===== src/rtl/muldiv_seq_pkg.sv =====
// Shared constants and types for the RV32M multiply/divide sequencer.
package muldiv_seq_pkg;

  localparam int unsigned XLEN  = 32;
  localparam int unsigned CNT_W = 5;

  // ALU opcodes understood by the shared execute-stage ALU
  localparam logic [3:0] ALU_ADD = 4'd0;
  localparam logic [3:0] ALU_SUB = 4'd8;

  localparam logic [2:0] F3_MUL    = 3'd0;
  localparam logic [2:0] F3_MULH   = 3'd1;
  localparam logic [2:0] F3_MULHSU = 3'd2;
  localparam logic [2:0] F3_MULHU  = 3'd3;
  localparam logic [2:0] F3_DIV    = 3'd4;
  localparam logic [2:0] F3_DIVU   = 3'd5;
  localparam logic [2:0] F3_REM    = 3'd6;
  localparam logic [2:0] F3_REMU   = 3'd7;

  typedef enum logic [2:0] {
    MD_IDLE = 3'd0,
    MD_PREP = 3'd1,
    MD_ITER = 3'd2,
    MD_FIX  = 3'd3,
    MD_DONE = 3'd4
  } md_state_e;

  // Operation captured at launch
  typedef struct packed {
    logic [2:0]      funct3;
    logic [XLEN-1:0] a;
    logic [XLEN-1:0] b;
  } md_op_t;

  function automatic logic [XLEN-1:0] neg_if(input logic [XLEN-1:0] x, input logic neg);
    return neg ? XLEN'(XLEN'(0) - x) : x;
  endfunction

endpackage


===== src/rtl/muldiv_fixup.sv =====
// Final result selection: sign restore on product/quotient/remainder and RISC-V divide corner cases.
module muldiv_fixup
  import muldiv_seq_pkg::*;
(
  input  logic [2:0]      funct3,
  input  logic [XLEN-1:0] op_a,
  input  logic [XLEN-1:0] op_b,
  input  logic [XLEN-1:0] acc_hi,
  input  logic [XLEN-1:0] acc_lo,
  input  logic            neg_res,
  output logic [XLEN-1:0] result_c
);

  logic [2*XLEN-1:0] prod_s;
  logic              div_zero;
  logic              div_ovf;

  assign prod_s   = neg_res ? (2*XLEN)'((2*XLEN)'(0) - {acc_hi, acc_lo}) : {acc_hi, acc_lo};
  assign div_zero = funct3[2] && (op_b == '0);
  assign div_ovf  = ((funct3 == F3_DIV) || (funct3 == F3_REM)) &&
                    (op_a == 32'h8000_0000) && (op_b == 32'hFFFF_FFFF);

  always_comb begin
    result_c = '0;
    case (funct3)
      F3_MUL:                          result_c = prod_s[XLEN-1:0];
      F3_MULH, F3_MULHSU, F3_MULHU:    result_c = prod_s[2*XLEN-1:XLEN];
      F3_DIV:                          result_c = neg_if(acc_lo, neg_res);
      F3_DIVU:                         result_c = acc_lo;
      F3_REM:                          result_c = neg_if(acc_hi, neg_res);
      default:                         result_c = acc_hi;
    endcase
    // Architectural results take priority over whatever the datapath produced
    if (div_zero) begin
      result_c = funct3[1] ? op_a : 32'hFFFF_FFFF;
    end else if (div_ovf) begin
      result_c = funct3[1] ? 32'h0000_0000 : 32'h8000_0000;
    end
  end

endmodule


===== src/rtl/muldiv_seq.sv =====
// Multi-cycle RV32M multiply/divide sequencer borrowing the shared execute-stage ALU.
module muldiv_seq
  import muldiv_seq_pkg::*;
#(
  parameter int unsigned WORD_SIZE = XLEN
) (
  input  logic                 clk,
  input  logic                 rst,
  input  logic                 start,
  input  logic                 kill,
  input  logic [2:0]           funct3,
  input  logic [WORD_SIZE-1:0] rs1,
  input  logic [WORD_SIZE-1:0] rs2,
  output logic                 busy,
  output logic                 done,
  output logic [WORD_SIZE-1:0] result,
  output logic [3:0]           alu_op,
  output logic [WORD_SIZE-1:0] alu_arg1,
  output logic [WORD_SIZE-1:0] alu_arg2,
  input  logic [WORD_SIZE-1:0] alu_result
);

  md_state_e       state_q, state_d;
  md_op_t          op_q, op_d;
  logic [XLEN-1:0] mag_a_q, mag_a_d, mag_b_q, mag_b_d;
  logic [XLEN-1:0] acc_hi_q, acc_hi_d, acc_lo_q, acc_lo_d;
  logic [CNT_W-1:0] cnt_q, cnt_d;
  logic            neg_res_q, neg_res_d;
  logic [XLEN-1:0] result_d;
  logic            busy_d, done_d;
  logic [3:0]      alu_op_d;
  logic [XLEN-1:0] alu_arg1_d, alu_arg2_d;

  logic            is_div, a_signed, b_signed, a_neg, b_neg;
  logic [XLEN:0]   shifted;
  logic [XLEN-1:0] sum;
  logic            carry, q_bit;
  logic [XLEN-1:0] fix_result_c;

  assign is_div   = op_q.funct3[2];
  assign a_signed = (op_q.funct3 == F3_MULH) || (op_q.funct3 == F3_MULHSU) ||
                    (op_q.funct3 == F3_DIV)  || (op_q.funct3 == F3_REM);
  assign b_signed = (op_q.funct3 == F3_MULH) || (op_q.funct3 == F3_DIV) ||
                    (op_q.funct3 == F3_REM);
  assign a_neg    = a_signed && op_q.a[XLEN-1];
  assign b_neg    = b_signed && op_q.b[XLEN-1];

  muldiv_fixup u_fixup (
    .funct3   (op_q.funct3),
    .op_a     (op_q.a),
    .op_b     (op_q.b),
    .acc_hi   (acc_hi_q),
    .acc_lo   (acc_lo_q),
    .neg_res  (neg_res_q),
    .result_c (fix_result_c)
  );

  // Next-state, datapath and next-cycle output values
  always_comb begin
    state_d    = state_q;
    op_d       = op_q;
    mag_a_d    = mag_a_q;
    mag_b_d    = mag_b_q;
    acc_hi_d   = acc_hi_q;
    acc_lo_d   = acc_lo_q;
    cnt_d      = cnt_q;
    neg_res_d  = neg_res_q;
    result_d   = result;
    shifted    = '0;
    sum        = '0;
    carry      = 1'b0;
    q_bit      = 1'b0;
    alu_op_d   = ALU_ADD;
    alu_arg1_d = '0;
    alu_arg2_d = '0;

    case (state_q)
      MD_IDLE: begin
        if (start && !kill) begin
          op_d    = '{funct3: funct3, a: rs1, b: rs2};
          state_d = MD_PREP;
        end
      end
      MD_PREP: begin
        mag_a_d   = neg_if(op_q.a, a_neg);
        mag_b_d   = neg_if(op_q.b, b_neg);
        neg_res_d = (op_q.funct3 == F3_REM) ? a_neg : (a_neg ^ b_neg);
        cnt_d     = CNT_W'(XLEN - 1);
        acc_hi_d  = '0;
        acc_lo_d  = is_div ? mag_a_d : mag_b_d;
        state_d   = MD_ITER;
      end
      MD_ITER: begin
        if (!is_div) begin
          // Shift-add: the ALU supplies acc_hi + |A|, carry recovered from wraparound
          if (acc_lo_q[0]) begin
            sum   = alu_result;
            carry = (alu_result < acc_hi_q);
          end else begin
            sum   = acc_hi_q;
          end
          acc_hi_d = {carry, sum[XLEN-1:1]};
          acc_lo_d = {sum[0], acc_lo_q[XLEN-1:1]};
        end else begin
          // Restoring division: the ALU supplies shifted - |B|
          shifted  = {acc_hi_q, acc_lo_q[XLEN-1]};
          q_bit    = (shifted >= {1'b0, mag_b_q});
          acc_hi_d = q_bit ? alu_result : shifted[XLEN-1:0];
          acc_lo_d = {acc_lo_q[XLEN-2:0], q_bit};
        end
        cnt_d = cnt_q - CNT_W'(1);
        if (cnt_q == '0) begin
          state_d = MD_FIX;
        end
      end
      MD_FIX: begin
        result_d = fix_result_c;
        state_d  = MD_DONE;
      end
      MD_DONE: begin
        state_d = MD_IDLE;
      end
      default: begin
        state_d = MD_IDLE;
      end
    endcase

    if (kill && (state_q != MD_IDLE)) begin
      state_d  = MD_IDLE;
      result_d = result;
    end

    busy_d = (state_d != MD_IDLE);
    done_d = (state_d == MD_DONE);

    // ALU operands are prepared one cycle ahead so they are registered when ITER uses them
    if (state_d == MD_ITER) begin
      if (op_q.funct3[2]) begin
        alu_op_d   = ALU_SUB;
        alu_arg1_d = {acc_hi_d[XLEN-2:0], acc_lo_d[XLEN-1]};
        alu_arg2_d = mag_b_d;
      end else begin
        alu_op_d   = ALU_ADD;
        alu_arg1_d = acc_hi_d;
        alu_arg2_d = mag_a_d;
      end
    end
  end

  always_ff @(posedge clk) begin
    if (rst) begin
      state_q   <= MD_IDLE;
      op_q      <= '0;
      mag_a_q   <= '0;
      mag_b_q   <= '0;
      acc_hi_q  <= '0;
      acc_lo_q  <= '0;
      cnt_q     <= '0;
      neg_res_q <= 1'b0;
      result    <= '0;
      busy      <= 1'b0;
      done      <= 1'b0;
      alu_op    <= ALU_ADD;
      alu_arg1  <= '0;
      alu_arg2  <= '0;
    end else begin
      state_q   <= state_d;
      op_q      <= op_d;
      mag_a_q   <= mag_a_d;
      mag_b_q   <= mag_b_d;
      acc_hi_q  <= acc_hi_d;
      acc_lo_q  <= acc_lo_d;
      cnt_q     <= cnt_d;
      neg_res_q <= neg_res_d;
      result    <= result_d;
      busy      <= busy_d;
      done      <= done_d;
      alu_op    <= alu_op_d;
      alu_arg1  <= alu_arg1_d;
      alu_arg2  <= alu_arg2_d;
    end
  end

endmodule


===== config.mk =====
export PLATFORM = asap7
export DESIGN_NAME = muldiv_seq
export DESIGN_NICKNAME = d
export VERILOG_FILES = /design/src/rtl/muldiv_seq_pkg.sv /design/src/rtl/muldiv_fixup.sv /design/src/rtl/muldiv_seq.sv
export SDC_FILE = /design/constraint.sdc
export NUM_CORES = 1
export LEC_CHECK = 0
export BUFFER_PORTS_ARGS = -buffer_cell BUFx2_ASAP7_75t_R
export CAP_MARGIN = 20
export CORE_MARGIN = 1.5
export CORE_UTILIZATION = 32
export CORNER = TC
export DETAILED_ROUTE_END_ITERATION = 8
export GPL_ROUTABILITY_DRIVEN = 0
export PLACE_DENSITY = 0.52
export SLEW_MARGIN = 20
export SYNTH_ARGS = -nofsm -noshare
export SYNTH_HDL_FRONTEND = slang
export SYNTH_SLANG_ARGS = --single-unit

===== constraint.sdc =====
# times in ps, capacitances in fF
create_clock -name clk -period 1110 [get_ports clk]
set_input_delay 55.5 -clock clk [delete_from_list [all_inputs] [get_ports clk]]
set_output_delay 55.5 -clock clk [all_outputs]
set_load 3 [all_outputs]

# After elaboration in Yosys (flattened, before gate mapping)
# Cells that the tools add are included.
[totals]
inputBits = 103
output_inout_bits = 102
regBits = 306
[classes]
order_cmp = 2
n_eq_ne = 13
n_reduce_logical = 25
muxes = 29
n_bitwise = 3
addsub = 6
[op_table]
columns = ["op", "count"]
rows = [
  ["32-bit two-way mux", 17],
  ["32-bit case mux with 5 select lines", 1],
  ["32-bit case mux with 2 select lines", 2],
  ["1-bit by 32-bit subtractor with 32-bit output, first input constant", 4],
  ["32-bit == test, second input constant", 2],
  ["64-bit two-way mux", 1],
  ["1-bit by 64-bit subtractor with 64-bit output, first input constant", 1],
  ["33-bit by 32-bit >= comparator with 1-bit output", 1],
  ["32-bit logical NOT", 1],
  ["32-bit less-than comparator", 1],
  ["3-bit by 2-bit == test with 1-bit output, second input constant", 5],
  ["3-bit == test, second input constant", 4],
  ["3-bit case mux with 4 select lines", 1],
  ["5-bit case mux with 2 select lines", 1],
  ["3-bit two-way mux", 3],
  ["1-bit logical AND", 7],
  ["3-bit by 1-bit == test with 1-bit output, second input constant", 2],
  ["3-bit logical NOT", 2],
  ["1-bit logical OR", 6],
  ["3-bit nonzero test", 2],
  ["5-bit logical NOT", 1],
  ["5-bit by 1-bit subtractor with 5-bit output, second input constant", 1],
  ["4-bit two-way mux", 1],
  ["2-bit AND reduction", 2],
  ["7 further kinds", 9],
]

# Longest topological paths before layout
# Gate-level depths: netlist of the first run.
[logic_depth]
depth_word = 9
ltp_mapped = 12
mapped_depth_nobuf = 9

# Hierarchy
# Synthesis of the first run repeated with hierarchy kept, for this count alone.
[hier_totals]
cells_unflattened = 2848
area_unflattened_um2 = 332.234
[by_module_without_submodules]
columns = ["module", "n_inst", "area_each_um2", "cells_per_inst", "seq_area_each_um2"]
rows = [
  ["muldiv_seq", 1, 261.784, 2134, 88.063],
  ["muldiv_fixup", 1, 70.451, 714, 0.000],
]

# Least setup slack after synthesis of the first run
# No wires, ideal clock.
[synth_path]
path_kind = "register to register"
from = "reg acc_lo_q[2]"
to = "reg result[22]"
synth_period_minus_slack_ps = 406.3
t_arrival_ps = 399.5
slack_ps = 703.7
n_path_buf = 1
required_ps = 1103.2
setup_time_ps = 6.8
path_stages_with_launch = 11
path_cell_list = "DFFHQNx1 > AND5x2 > AND4x2 > AND4x1 > BUFx2 > AO21x1 > OA21x2 > XNOR2x2 > AO21x1 > AO221x1 > OA211x2"
[synth_via]
elab_chain_cells = 5
[synth_lines]
columns = ["item", "line", "source"]
rows = [
  ["start: declaration", "muldiv_seq.sv:26", "logic [XLEN-1:0] acc_hi_q, acc_hi_d, acc_lo_q, acc_lo_d;"],
  ["start signal: assignment", "muldiv_seq.sv:172", "acc_lo_q <= acc_lo_d;"],
  ["1-bit by 64-bit subtractor with 64-bit output or 1-bit by 32-bit subtractor with 32-bit output (tied branches)", "muldiv_fixup.sv:18, muldiv_seq_pkg.sv:36", ""],
  ["64-bit two-way mux or 32-bit two-way mux (tied branches)", "muldiv_fixup.sv:18, muldiv_seq_pkg.sv:36", ""],
  ["32-bit case mux with 5 select lines *", "muldiv_fixup.sv:25", "case (funct3)"],
  ["32-bit two-way mux *", "muldiv_fixup.sv:36", "end else if (div_ovf) begin"],
  ["32-bit two-way mux *", "muldiv_fixup.sv:34", "if (div_zero) begin"],
  ["end signal: assignment", "muldiv_seq.sv:175", "result <= result_d;"],
  ["end: declaration", "muldiv_seq.sv:16", "output logic [WORD_SIZE-1:0] result,"],
]
# Mark *: on every way between the ends. The rest lies on a longest branch, timed or not.
# A chain may end at the register's enable or synchronous reset.

# Final worst setup path of the first run
[layout_path]
from = "reg acc_hi_q[15]"
to = "reg acc_hi_q[4]"
[layout_via]
elab_chain_cells = 4
[layout_lines]
columns = ["item", "line", "source"]
rows = [
  ["start: declaration", "muldiv_seq.sv:26", ""],
  ["start signal: assignment", "muldiv_seq.sv:171", "acc_hi_q <= acc_hi_d;"],
  ["33-bit by 32-bit >= comparator with 1-bit output", "muldiv_seq.sv:107", "q_bit = (shifted >= {1'b0, mag_b_q});"],
  ["32-bit two-way mux", "muldiv_seq.sv:108", "acc_hi_d = q_bit ? alu_result : shifted[XLEN-1:0];"],
  ["32-bit two-way mux", "muldiv_seq.sv:94", "if (!is_div) begin"],
  ["32-bit case mux with 2 select lines", "muldiv_seq.sv:77", "case (state_q)"],
]
# No other way between the ends.

==> results.py, run 1 <==
metrics = {
    "run_status": {
        "status": "complete, no violations",
    },
    "synth": {
        "synth_top_area_share_pct": 28.8,
        "postSynthCellCount": 2525,
        "async_flop_share_pct": 0,
        "yosys.area.top_type": "DFFHQNx1",
        "synth_flop_cell": "DFFHQNx1",
        "synth_area_um2": 305,
        "synth_area_per_cell_um2": 0.121,
        "ys_seq_area_share_pct": 28.8,
        "yosys_register_bits": 302,
        "ys_top_cells_by_area": "DFFHQNx1 (29%), AO21x1 (9.1%), OA211x2 (6.2%)",
        "yosysWarningCount": 1,
        "ys_types": 47,
    },
    "detailed_routing": {
        "post_drt_wl_per_cell_um": 3.60,
        "wl_m2_um": 4020,
        "wirelength_um": 10500,
        "first_pass_iters": 4,
        "antenna_left": 0,
        "via_count": 25900,
        "vias_per_cell": 8.88,
        "drc": 0,
        "wl_m3_um": 4940,
        "wl_m4_um": 1110,
        "drt_iter0_drc": 632,
    },
    "timing": {
        "slew_headroom_pct": 26.4,
        "finalCriticalPeriod_ps": 591,
        "fin_skew_ps": 13.1,
        "fmaxAchievable_ghz": 1.69,
        "rsz0062_at_grt": "false",
        "setup-tns-final_ps": 0,
        "slew_violations": 0,
        "post-route-period-util_pct": 53.2,
        "hold_viol_final": 0,
        "worst_slew_pin_slew_ps": 235,
        "setup_viol": 0,
    },
    "setup_path": {
        "end_kind": "register",
        "crit_path_max_fanout": 63,
        "path_class": "register to register",
        "cp-start-kind": "register",
        "required_ps": 1194,
        "cp.arrival_ps": 675,
    },
    "floorplanning": {
        "num_rows": 113,
        "io_pins": 205,
        "initial_core_util_pct": 32.5,
        "coreArea_um2": 941,
        "fp.dieArea_mm2": 0.00115,
        "die_h_um": 33.9,
        "die_w_um": 33.9,
    },
    "clocking": {
        "cts_tree": "done",
        "post_cts_resized": 0,
        "cts_buffer_depth": 3,
        "clkSinkCount": 302,
        "clkTransAtPathRegs_ps": 19,
        "htree_levels": 1,
        "cts_buffers": 20,
        "clock_latency_ps": 99,
        "cts_root_buffer": "BUFx8",
    },
    "pwr": {
        "power_density_mw_per_mm2": 2570,
        "ir_drop_uv": 1340,
        "cellLeakagePower_nw": 330,
        "finalPower_uw": 842,
    },
    "cells_and_area": {
        "drive_above_1_share_pct": 38.6,
        "diodes": 0,
        "fin_nets": 2720,
        "fin_cells": 2914,
        "multi_input_area_um2": 191,
        "regArea_um2": 88.1,
        "fillCellCount": 4588,
        "area_delta_synth_final_pct": 7.40,
    },
    "grt": {
        "grt_max_degree": 102,
        "grt_overflow": 0,
        "busiest_layer": "M2",
        "grt_usage_pct": 10.4,
        "grt_pass1_vias": 22100,
        "grt_pass1_wl_um": 14700,
        "grt_use_m4_pct": 3.10,
        "grtUsagem2_pct": 24.0,
        "m3_usage_pct": 20.7,
    },
    "hold_path": {
        "min_path_type": "input port to register",
    },
    "placement": {
        "dpl.hpwl_um": 7770,
        "dp.cells": 2803,
        "portBuffers": 201,
    },
    "flow_run": {
        "max_cap_violations": 0,
    },
}
-- layer usage --
layer / up-vias / share of wire, %
M7: - / 0
M6: 0 / 0.21
M5: 9 / 3.9
M4: 261 / 11
M3: 2026 / 47
M2: 14500 / 38
M1: 9117 / -
-- final cells by class --
class	instances	area share, %
Inverter	185	2.52
Tie cell	3	0.0400
Clock buffer	29	2.37
Clock inverter	7	0.289
Timing Repair Buffer	299	7.14
Sequential cell	302	26.9
Multi-Input combinational cell	1806	58.3
Tap cell	283	2.52
-- state kept, by name, summed over array words and instances, names as in the netlist, 2 cells and up --
| name | count |
|---|---|
| result | 32 |
| alu_arg2 | 32 |
| mag_a_q | 32 |
| op_q | 66 |
| cnt_q | 5 |
| state_q | 2 |
| mag_b_q | 32 |
| acc_hi_q | 32 |
| acc_lo_q | 32 |
| alu_arg1 | 32 |
-- layout by cell type (no fill, tap or decap), drive strengths merged, types with 3 or more instances in the layout --
master  count
AND2      199
NOR2      165
OA21       91
AND5       32
INV       191
NAND2     166
AO31        3
AOI211     10
AOI22       8
BUF       328
OA22       12
AO33        4
OR5         4
DFFHQN    302
OA222      11
XNOR2      96
AND3       72
OAI22      25
AO221      45
TIELO       3
OR4        18
AO21      317
OA211     162
AOI21      41
MAJ         6
AO222       4
OR2        28
AO32       40
OR3        77
AND4       77
OAI21      22
XOR2       37
AO22       28
-- cells in the mapped netlist (8+ instances only) --
master and number:
OA21x2 91, INVx1 178, AND5x1 23, AO221x1 45, DFFHQNx1 302, NOR2x1 165
AOI211x1 10, BUFx6f 11, OA222x2 11, AO22x1 28, AO32x1 40, XOR2x2 37
XNOR2x2 94, AOI22x1 8, AND2x2 197, AO21x1 317, BUFx3 14, OR3x1 77
OR2x2 28, BUFx2 202, AND3x1 72, NAND2x1 165, OA211x2 162, OAI21x1 22
AND5x2 9, OA22x2 12, OR4x1 18, AOI21x1 41, OAI22x1 25, AND4x1 74
-- report_power, final --
part	internal, mW	switching, mW
clock	0.150	0.130
sequential	0.337	0.0203
combinational	0.0938	0.110
-- metrics by stage --
step | utilization, % | hold slack [ps] | cell area, um2 | worst slack, ps
finish | 34.9 | 8.01 | 328 | 519
detailed placement | 33.3 | 59.7 | 313 | 534
floorplan | - | 56.4 | 306 | 704
global route | 34.9 | 2.04 | 328 | 513
global placement | 33.2 | 59.2 | 313 | 491
CTS | 34.7 | 1.46 | 326 | 531
-- critical path, stage by stage (launching register included) --
cell	delay (ps)
DFFHQNx1	100
INVx1	58
OA211x2	45
AO21x1	23
AO221x1	35
OR3x1	41
AO221x2	47
BUFx3	69
AND2x2	53
OR3x1	33
AO32x1	32
-- kinds of logic after synthesis --
logic type | share of synthesized area (%)
DFF | 28.8
xor gates and xnor gates | 6.99
other | 0.0143
buffers and inverters | 8.59
adders and majority gates | 0.258
AOI/OAI and AO/OA | 29.9
and+or+nand+nor | 25.4
-- worst paths after layout --
kind | start | end | slack, ps | depth (start not counted)
worst max-delay path | acc_hi_q[15] | acc_hi_q[4] | 519 | 10
worst max register to register | acc_hi_q[15] | acc_hi_q[4] | 519 | 10
worst min register to register | result[27] | result[27] | 59 | 1
worst min-delay path | rs2[1] | op_q[1] | 8 | 3
-- repair_timing --
item,4_1_cts,5_1_grt
setup buffers,0,0
hold buffers,67,0
endpoints found under the hold margin,67,0
Note: power is estimated with default switching activity, not from simulation.
==> run 2, diff against run 1 <==
==> constraint.sdc (replaced) <==
# times in ps, capacitances in fF
create_clock -name clk -period 610 [get_ports clk]
set_input_delay 30.5 -clock clk [delete_from_list [all_inputs] [get_ports clk]]
set_output_delay 30.5 -clock clk [all_outputs]
set_load 3 [all_outputs]
==> run 2 against run 1 <==
Total power up 82%. Setup slack worse by 430 ps. Cell count up 6.0%. Maximum frequency up 13%. Wire length down 1.2%. Die area unchanged. Critical path depth unchanged. Largest cell class unchanged. First-iteration DRC count up 18%. Highest routed layer is now M7. Design area up 3.9%. Non-clock buffer count up 176. Core utilization up 1.4 points. Critical endpoint is now acc_hi_q[10]. Clock skew down 0.57 ps.
==> results.py, run 2 (synthesis results as in run 1) <==
metrics = {
    "floorplanning": {
        "io_pins": 205,
        "initial_core_util_pct": 32.5,
        "coreArea_um2": 941,
        "die_h_um": 33.9,
        "fp.dieArea_mm2": 0.00115,
        "die_w_um": 33.9,
        "num_rows": 113,
    },
    "timing": {
        "fin_skew_ps": 12.5,
        "rsz0062_at_grt": "false",
        "fmaxAchievable_ghz": 1.91,
        "setup_viol": 0,
        "slew_headroom_pct": 23.1,
        "slew_violations": 0,
        "worst_slew_pin_slew_ps": 246,
        "setup-tns-final_ps": 0,
        "hold_viol_final": 0,
        "post-route-period-util_pct": 85.9,
        "finalCriticalPeriod_ps": 524,
    },
    "grt": {
        "grt_max_degree": 102,
        "grt_pass1_wl_um": 14700,
        "grt_overflow": 0,
        "grt_usage_pct": 10.3,
        "grt_pass1_vias": 22700,
    },
    "placement": {
        "dpl.hpwl_um": 7740,
        "portBuffers": 201,
    },
    "setup_path": {
        "max_stage_delay_ps": 94,
        "cp.arrival_ps": 611,
        "cp_slowest_cell": "DFFHQNx1",
        "cp-start-kind": "register",
        "required_ps": 697,
        "path_cells": "INVx1 > OA211x2 > AO21x1 > AO221x1 > OR3x1 > AO221x2 > BUFx6f > AND2x2 > OR3x1 > AO32x1",
        "end_kind": "register",
        "cp_common_cell": "OR3x1",
        "crit_path_max_fanout": 36,
        "path_class": "register to register",
    },
    "pwr": {
        "pwr-share-clk_pct": 32.1,
        "power_density_mw_per_mm2": 4500,
        "ir_drop_uv": 2070,
        "p_comb_share_pct": 25.8,
        "p_sw_uw": 482,
        "p_sw_share_pct": 31.4,
        "pwr-share-seq_pct": 42.2,
        "p_int_mw": 1.05,
        "cellLeakagePower_nw": 344,
    },
    "clocking": {
        "post_cts_resized": 0,
        "cts_buffer_depth": 3,
        "clock_latency_ps": 99,
        "cts_hold_buffers": 230,
        "cts_tree": "done",
        "postCtsSetupBuffers": 0,
        "clkSinkCount": 302,
        "htree_levels": 1,
        "clkTransAtPathRegs_ps": 16,
        "cts_root_buffer": "BUFx8",
        "cts_buffers": 20,
    },
    "cells_and_area": {
        "final_common_cell": "BUFx2",
        "diodes": 0,
        "area_delta_synth_final_pct": 11.6,
        "regMostFlops": "op_q",
        "fin_nets": 2896,
        "layout_common_cells": "BUFx2 (432), AO21x1 (317), DFFHQNx1 (300)",
        "post-route-util_pct": 36.2,
        "drive_above_1_share_pct": 42.4,
        "largest_reg_flops": 66,
    },
    "detailed_routing": {
        "wl_m4_um": 985,
        "post_drt_wl_per_cell_um": 3.36,
        "antenna_left": 0,
        "route.top_layer_used": "M7",
        "wl_m2_um": 4020,
        "wl_m3_um": 4900,
        "first_pass_iters": 8,
        "drc": 0,
        "wirelength_um": 10400,
        "via_count": 26100,
        "vias_per_cell": 8.45,
        "drt_iter0_drc": 747,
    },
    "hold_path": {
        "min_path_type": "input port to register",
    },
    "run_status": {
        "status": "complete, no violations",
    },
    "flow_run": {
        "max_cap_violations": 0,
    },
}
-- run 2: changes by cell type in the layout (fill, tap and decap cells not counted), sizes merged --
cell | before | now
BUF | 328 | 500
CKINVDC | 1 | 3
INV | 191 | 192
-- run 2: worst max-delay path: cells and delay by family, from the launching register on --
kind / cells / cell delay (ps)
buffers and inverters: 2 / 106
DFF: 1 / 94
and+or+nand+nor: 3 / 95
AOI/OAI and AO/OA: 5 / 200
-- run 2: worst paths after layout --
| check | start | to | slack, ps | depth (start not counted) |
|---|---|---|---|---|
| max | acc_hi_q[15] | acc_hi_q[10] | 86 | 10 |
| min | rst | result[31] | 9 | 3 |
| max reg2reg | acc_hi_q[15] | acc_hi_q[10] | 86 | 10 |
| min reg2reg | result[12] | result[12] | 58 | 1 |
-- run 2: per-layer routing --
metal	vias to the layer above	global-route usage, %
M1	9468	-
M2	14500	24.0
M3	1882	20.5
M4	253	2.64
M5	6	2.79
M6	2	0
M7	-	0.130
-- run 2: area by class of cell --
class / count / area [um2]
inverters: 185 / 8.27
tie cells: 3 / 0.131
clock inverters: 10 / 1.84
flip-flops and latches: 302 / 88.1
well taps: 283 / 8.25
clock buffers: 25 / 6.88
multi-input cells: 1806 / 191
repair buffers: 475 / 36.2
fillers: 4663 / 600
-- run 2: stage by stage --
| step | std cells | hold slack (ps) | cell area [um2] | total power, mW | worst slack [ps] |
|---|---|---|---|---|---|
| after floorplan | 2527 | 48.7 | 306 | 0.969 | 204 |
| after global placement | 2821 | 59.2 | 315 | 1.03 | 101 |
| after detailed placement | 2821 | 58.0 | 315 | 1.03 | 100 |
| after CTS | 3086 | 2.38 | 340 | 1.53 | 96.5 |
| after global routing | 3089 | 7.02 | 341 | 1.57 | 78.7 |
| final | 3089 | 8.81 | 341 | 1.53 | 86.0 |
-- run 2: power by group through the flow --
stage	clock, mW	combinational [mW]	sequential, mW
6_report	0.492	0.395	0.647
5_1_grt	0.515	0.409	0.646
4_1_cts	0.497	0.390	0.647
3_5_place_dp	0	0.363	0.666
3_3_place_gp	0	0.362	0.666
2_1_floorplan	0	0.316	0.653
==> run 3, diff against run 2 <==
--- a/config.mk
+++ b/config.mk
@@ -12,7 +12,6 @@
 export CORNER = TC
 export DETAILED_ROUTE_END_ITERATION = 8
 export GPL_ROUTABILITY_DRIVEN = 0
-export PLACE_DENSITY = 0.52
 export SLEW_MARGIN = 20
 export SYNTH_ARGS = -nofsm -noshare
 export SYNTH_HDL_FRONTEND = slang
==> run 3 against run 2 <==
Non-clock buffer count is 4 lower. Register-to-register slack gained 27 ps. Setup slack gained 27 ps. Wire length shrank 3.6%.
==> results.py, run 3 (synthesis results as in run 1) <==
metrics = {
    "timing": {
        "slew_headroom_pct": 18.1,
        "setup_viol": 0,
        "post-route-period-util_pct": 81.5,
        "hold_ws_ps": 4.29,
        "finalCriticalPeriod_ps": 497,
        "rsz0062_at_grt": "false",
        "setup_slack_ps": 113,
        "fin_skew_ps": 11.2,
        "slew_violations": 0,
        "worst_slew_pin_slew_ps": 262,
        "fmaxAchievable_ghz": 2.01,
        "setup-tns-final_ps": 0,
        "hold_viol_final": 0,
    },
    "setup_path": {
        "cp_slowest_cell": "DFFHQNx1",
        "cp_num_buf_inv": 2,
        "path_cells": "INVx1 > AO22x1 > AO222x2 > AND5x1 > OR3x1 > AO221x2 > BUFx3 > AND2x2 > OR3x1 > AO33x2",
        "reg2reg_to": "acc_hi_q[0]",
        "cp_common_cell": "OR3x1",
        "rr_worst_depth": 10,
        "r2r_slack_ps": 113,
        "crit_start": "acc_hi_q[1]",
        "max_stage_delay_ps": 103,
        "r2r_start": "acc_hi_q[1]",
        "end_kind": "register",
        "crit_path_max_fanout": 35,
        "path_class": "register to register",
        "required_ps": 697,
        "cp-start-kind": "register",
        "cp.arrival_ps": 584,
        "crit_family": "compound AO/OA/AOI/OAI gates",
    },
    "placement": {
        "dpl_cell_area_um2": 314,
        "portBuffers": 201,
        "dpl.hpwl_um": 7390,
        "post-place-ws_ps": 125,
    },
    "detailed_routing": {
        "antenna_left": 0,
        "post_drt_wl_per_cell_um": 3.24,
        "wl_m2_um": 4100,
        "via_count": 26200,
        "wl_m3_um": 4500,
        "vias_per_cell": 8.50,
        "drt_iter0_drc": 789,
        "wl_m4_um": 1140,
        "drc": 0,
        "wirelength_um": 10000,
        "first_pass_iters": 4,
    },
    "cells_and_area": {
        "largest_reg_flops": 66,
        "post-route-util_pct": 36.1,
        "layout_common_cells": "BUFx2 (432), AO21x1 (317), DFFHQNx1 (300)",
        "fin_nets": 2891,
        "drive_above_1_share_pct": 42.3,
        "design_area_um2": 339,
        "fillCellCount": 4652,
        "area_delta_synth_final_pct": 11.1,
        "diodes": 0,
        "multi_input_area_um2": 191,
        "final_common_cell": "BUFx2",
        "regArea_um2": 88.1,
        "regMostFlops": "op_q",
    },
    "clocking": {
        "postCtsSetupBuffers": 0,
        "cts_root_buffer": "BUFx8",
        "clkSinkCount": 302,
        "htree_levels": 1,
        "clkTransAtPathRegs_ps": 17,
        "cts_tree": "done",
        "cts_buffer_depth": 3,
        "cts_buffers": 19,
        "clock_latency_ps": 96,
    },
    "grt": {
        "grt_max_degree": 124,
        "grt_pass1_vias": 21800,
        "grt_pass1_wl_um": 14100,
        "grt_overflow": 0,
        "grt_usage_pct": 9.86,
    },
    "floorplanning": {
        "die_w_um": 33.9,
        "initial_core_util_pct": 32.5,
        "fp.dieArea_mm2": 0.00115,
        "io_pins": 205,
        "coreArea_um2": 941,
        "die_h_um": 33.9,
        "num_rows": 113,
    },
    "hold_path": {
        "hold-path-endpoint": "alu_arg1[28]",
        "worstHoldStart": "alu_result[29]",
        "worstHoldPathCells": 4,
        "min_path_type": "input port to register",
    },
    "pwr": {
        "ir_drop_uv": 2030,
        "power_density_mw_per_mm2": 4410,
        "cellLeakagePower_nw": 341,
    },
    "run_status": {
        "status": "complete, no violations",
    },
    "flow_run": {
        "max_cap_violations": 0,
    },
}
[run 3: cell types whose count changed in the layout (fill, tap and decap cells not counted), sizes merged]
cell	previous run	this run
CKINVDC	3	1
BUF	500	497
[run 3: area by class of cell]
cell class | count | share of cell area (%)
inverter | 185 | 2.44
clock buffer | 26 | 1.96
multi-input combinational | 1806 | 56.3
timing repair buffer | 471 | 10.6
clock inverter | 8 | 0.279
tie | 3 | 0.0387
tap | 283 | 2.43
sequential | 302 | 26.0
[run 3: how the worst max path moves through the flow]
stage	end	slack, ps	cells past startpoint
2_1_floorplan	result[22]	204	10
3_3_place_gp	acc_hi_q[0]	128	10
3_5_place_dp	acc_hi_q[0]	125	10
4_1_cts	acc_hi_q[0]	121	10
5_1_grt	acc_hi_q[0]	99	10
6_report	acc_hi_q[0]	113	10
[run 3: what timing repair did]
action,CTS,global route
hold buffers,227,3
gates resized for setup,0,0
endpoints found under the hold margin,103,3
[run 3: stage by stage]
stage | instances | total power, mW
after floorplan | 2527 | 0.969
after global placement | 2816 | 1.02
after detailed placement | 2818 | 1.02
after CTS | 3079 | 1.49
after global routing | 3084 | 1.53
final | 3084 | 1.50
[run 3: worst min-delay path, delay by kind of cell]
| kind | cells | cell delay [ps] |
|---|---|---|
| buf+inv | 1 | 21 |
| compound gates | 2 | 42 |
| simple gates | 1 | 17 |
[run 3: routing by layer]
layer	global-route usage, %	part of all wire [%]	up-vias
M6	0	0	0
M2	25.2	41	14500
M7	0	0	-
M4	2.71	11	203
M1	-	-	9459
M5	1.53	2.6	0
M3	18.6	45	2019
[run 3: where the power goes]
part / total, mW / internal (mW) / switching, mW / leakage, nW
Sequential: 0.648 / 0.614 / 0.0335 / 66.9
Combinational: 0.389 / 0.186 / 0.202 / 263
Clock: 0.459 / 0.233 / 0.225 / 11.1
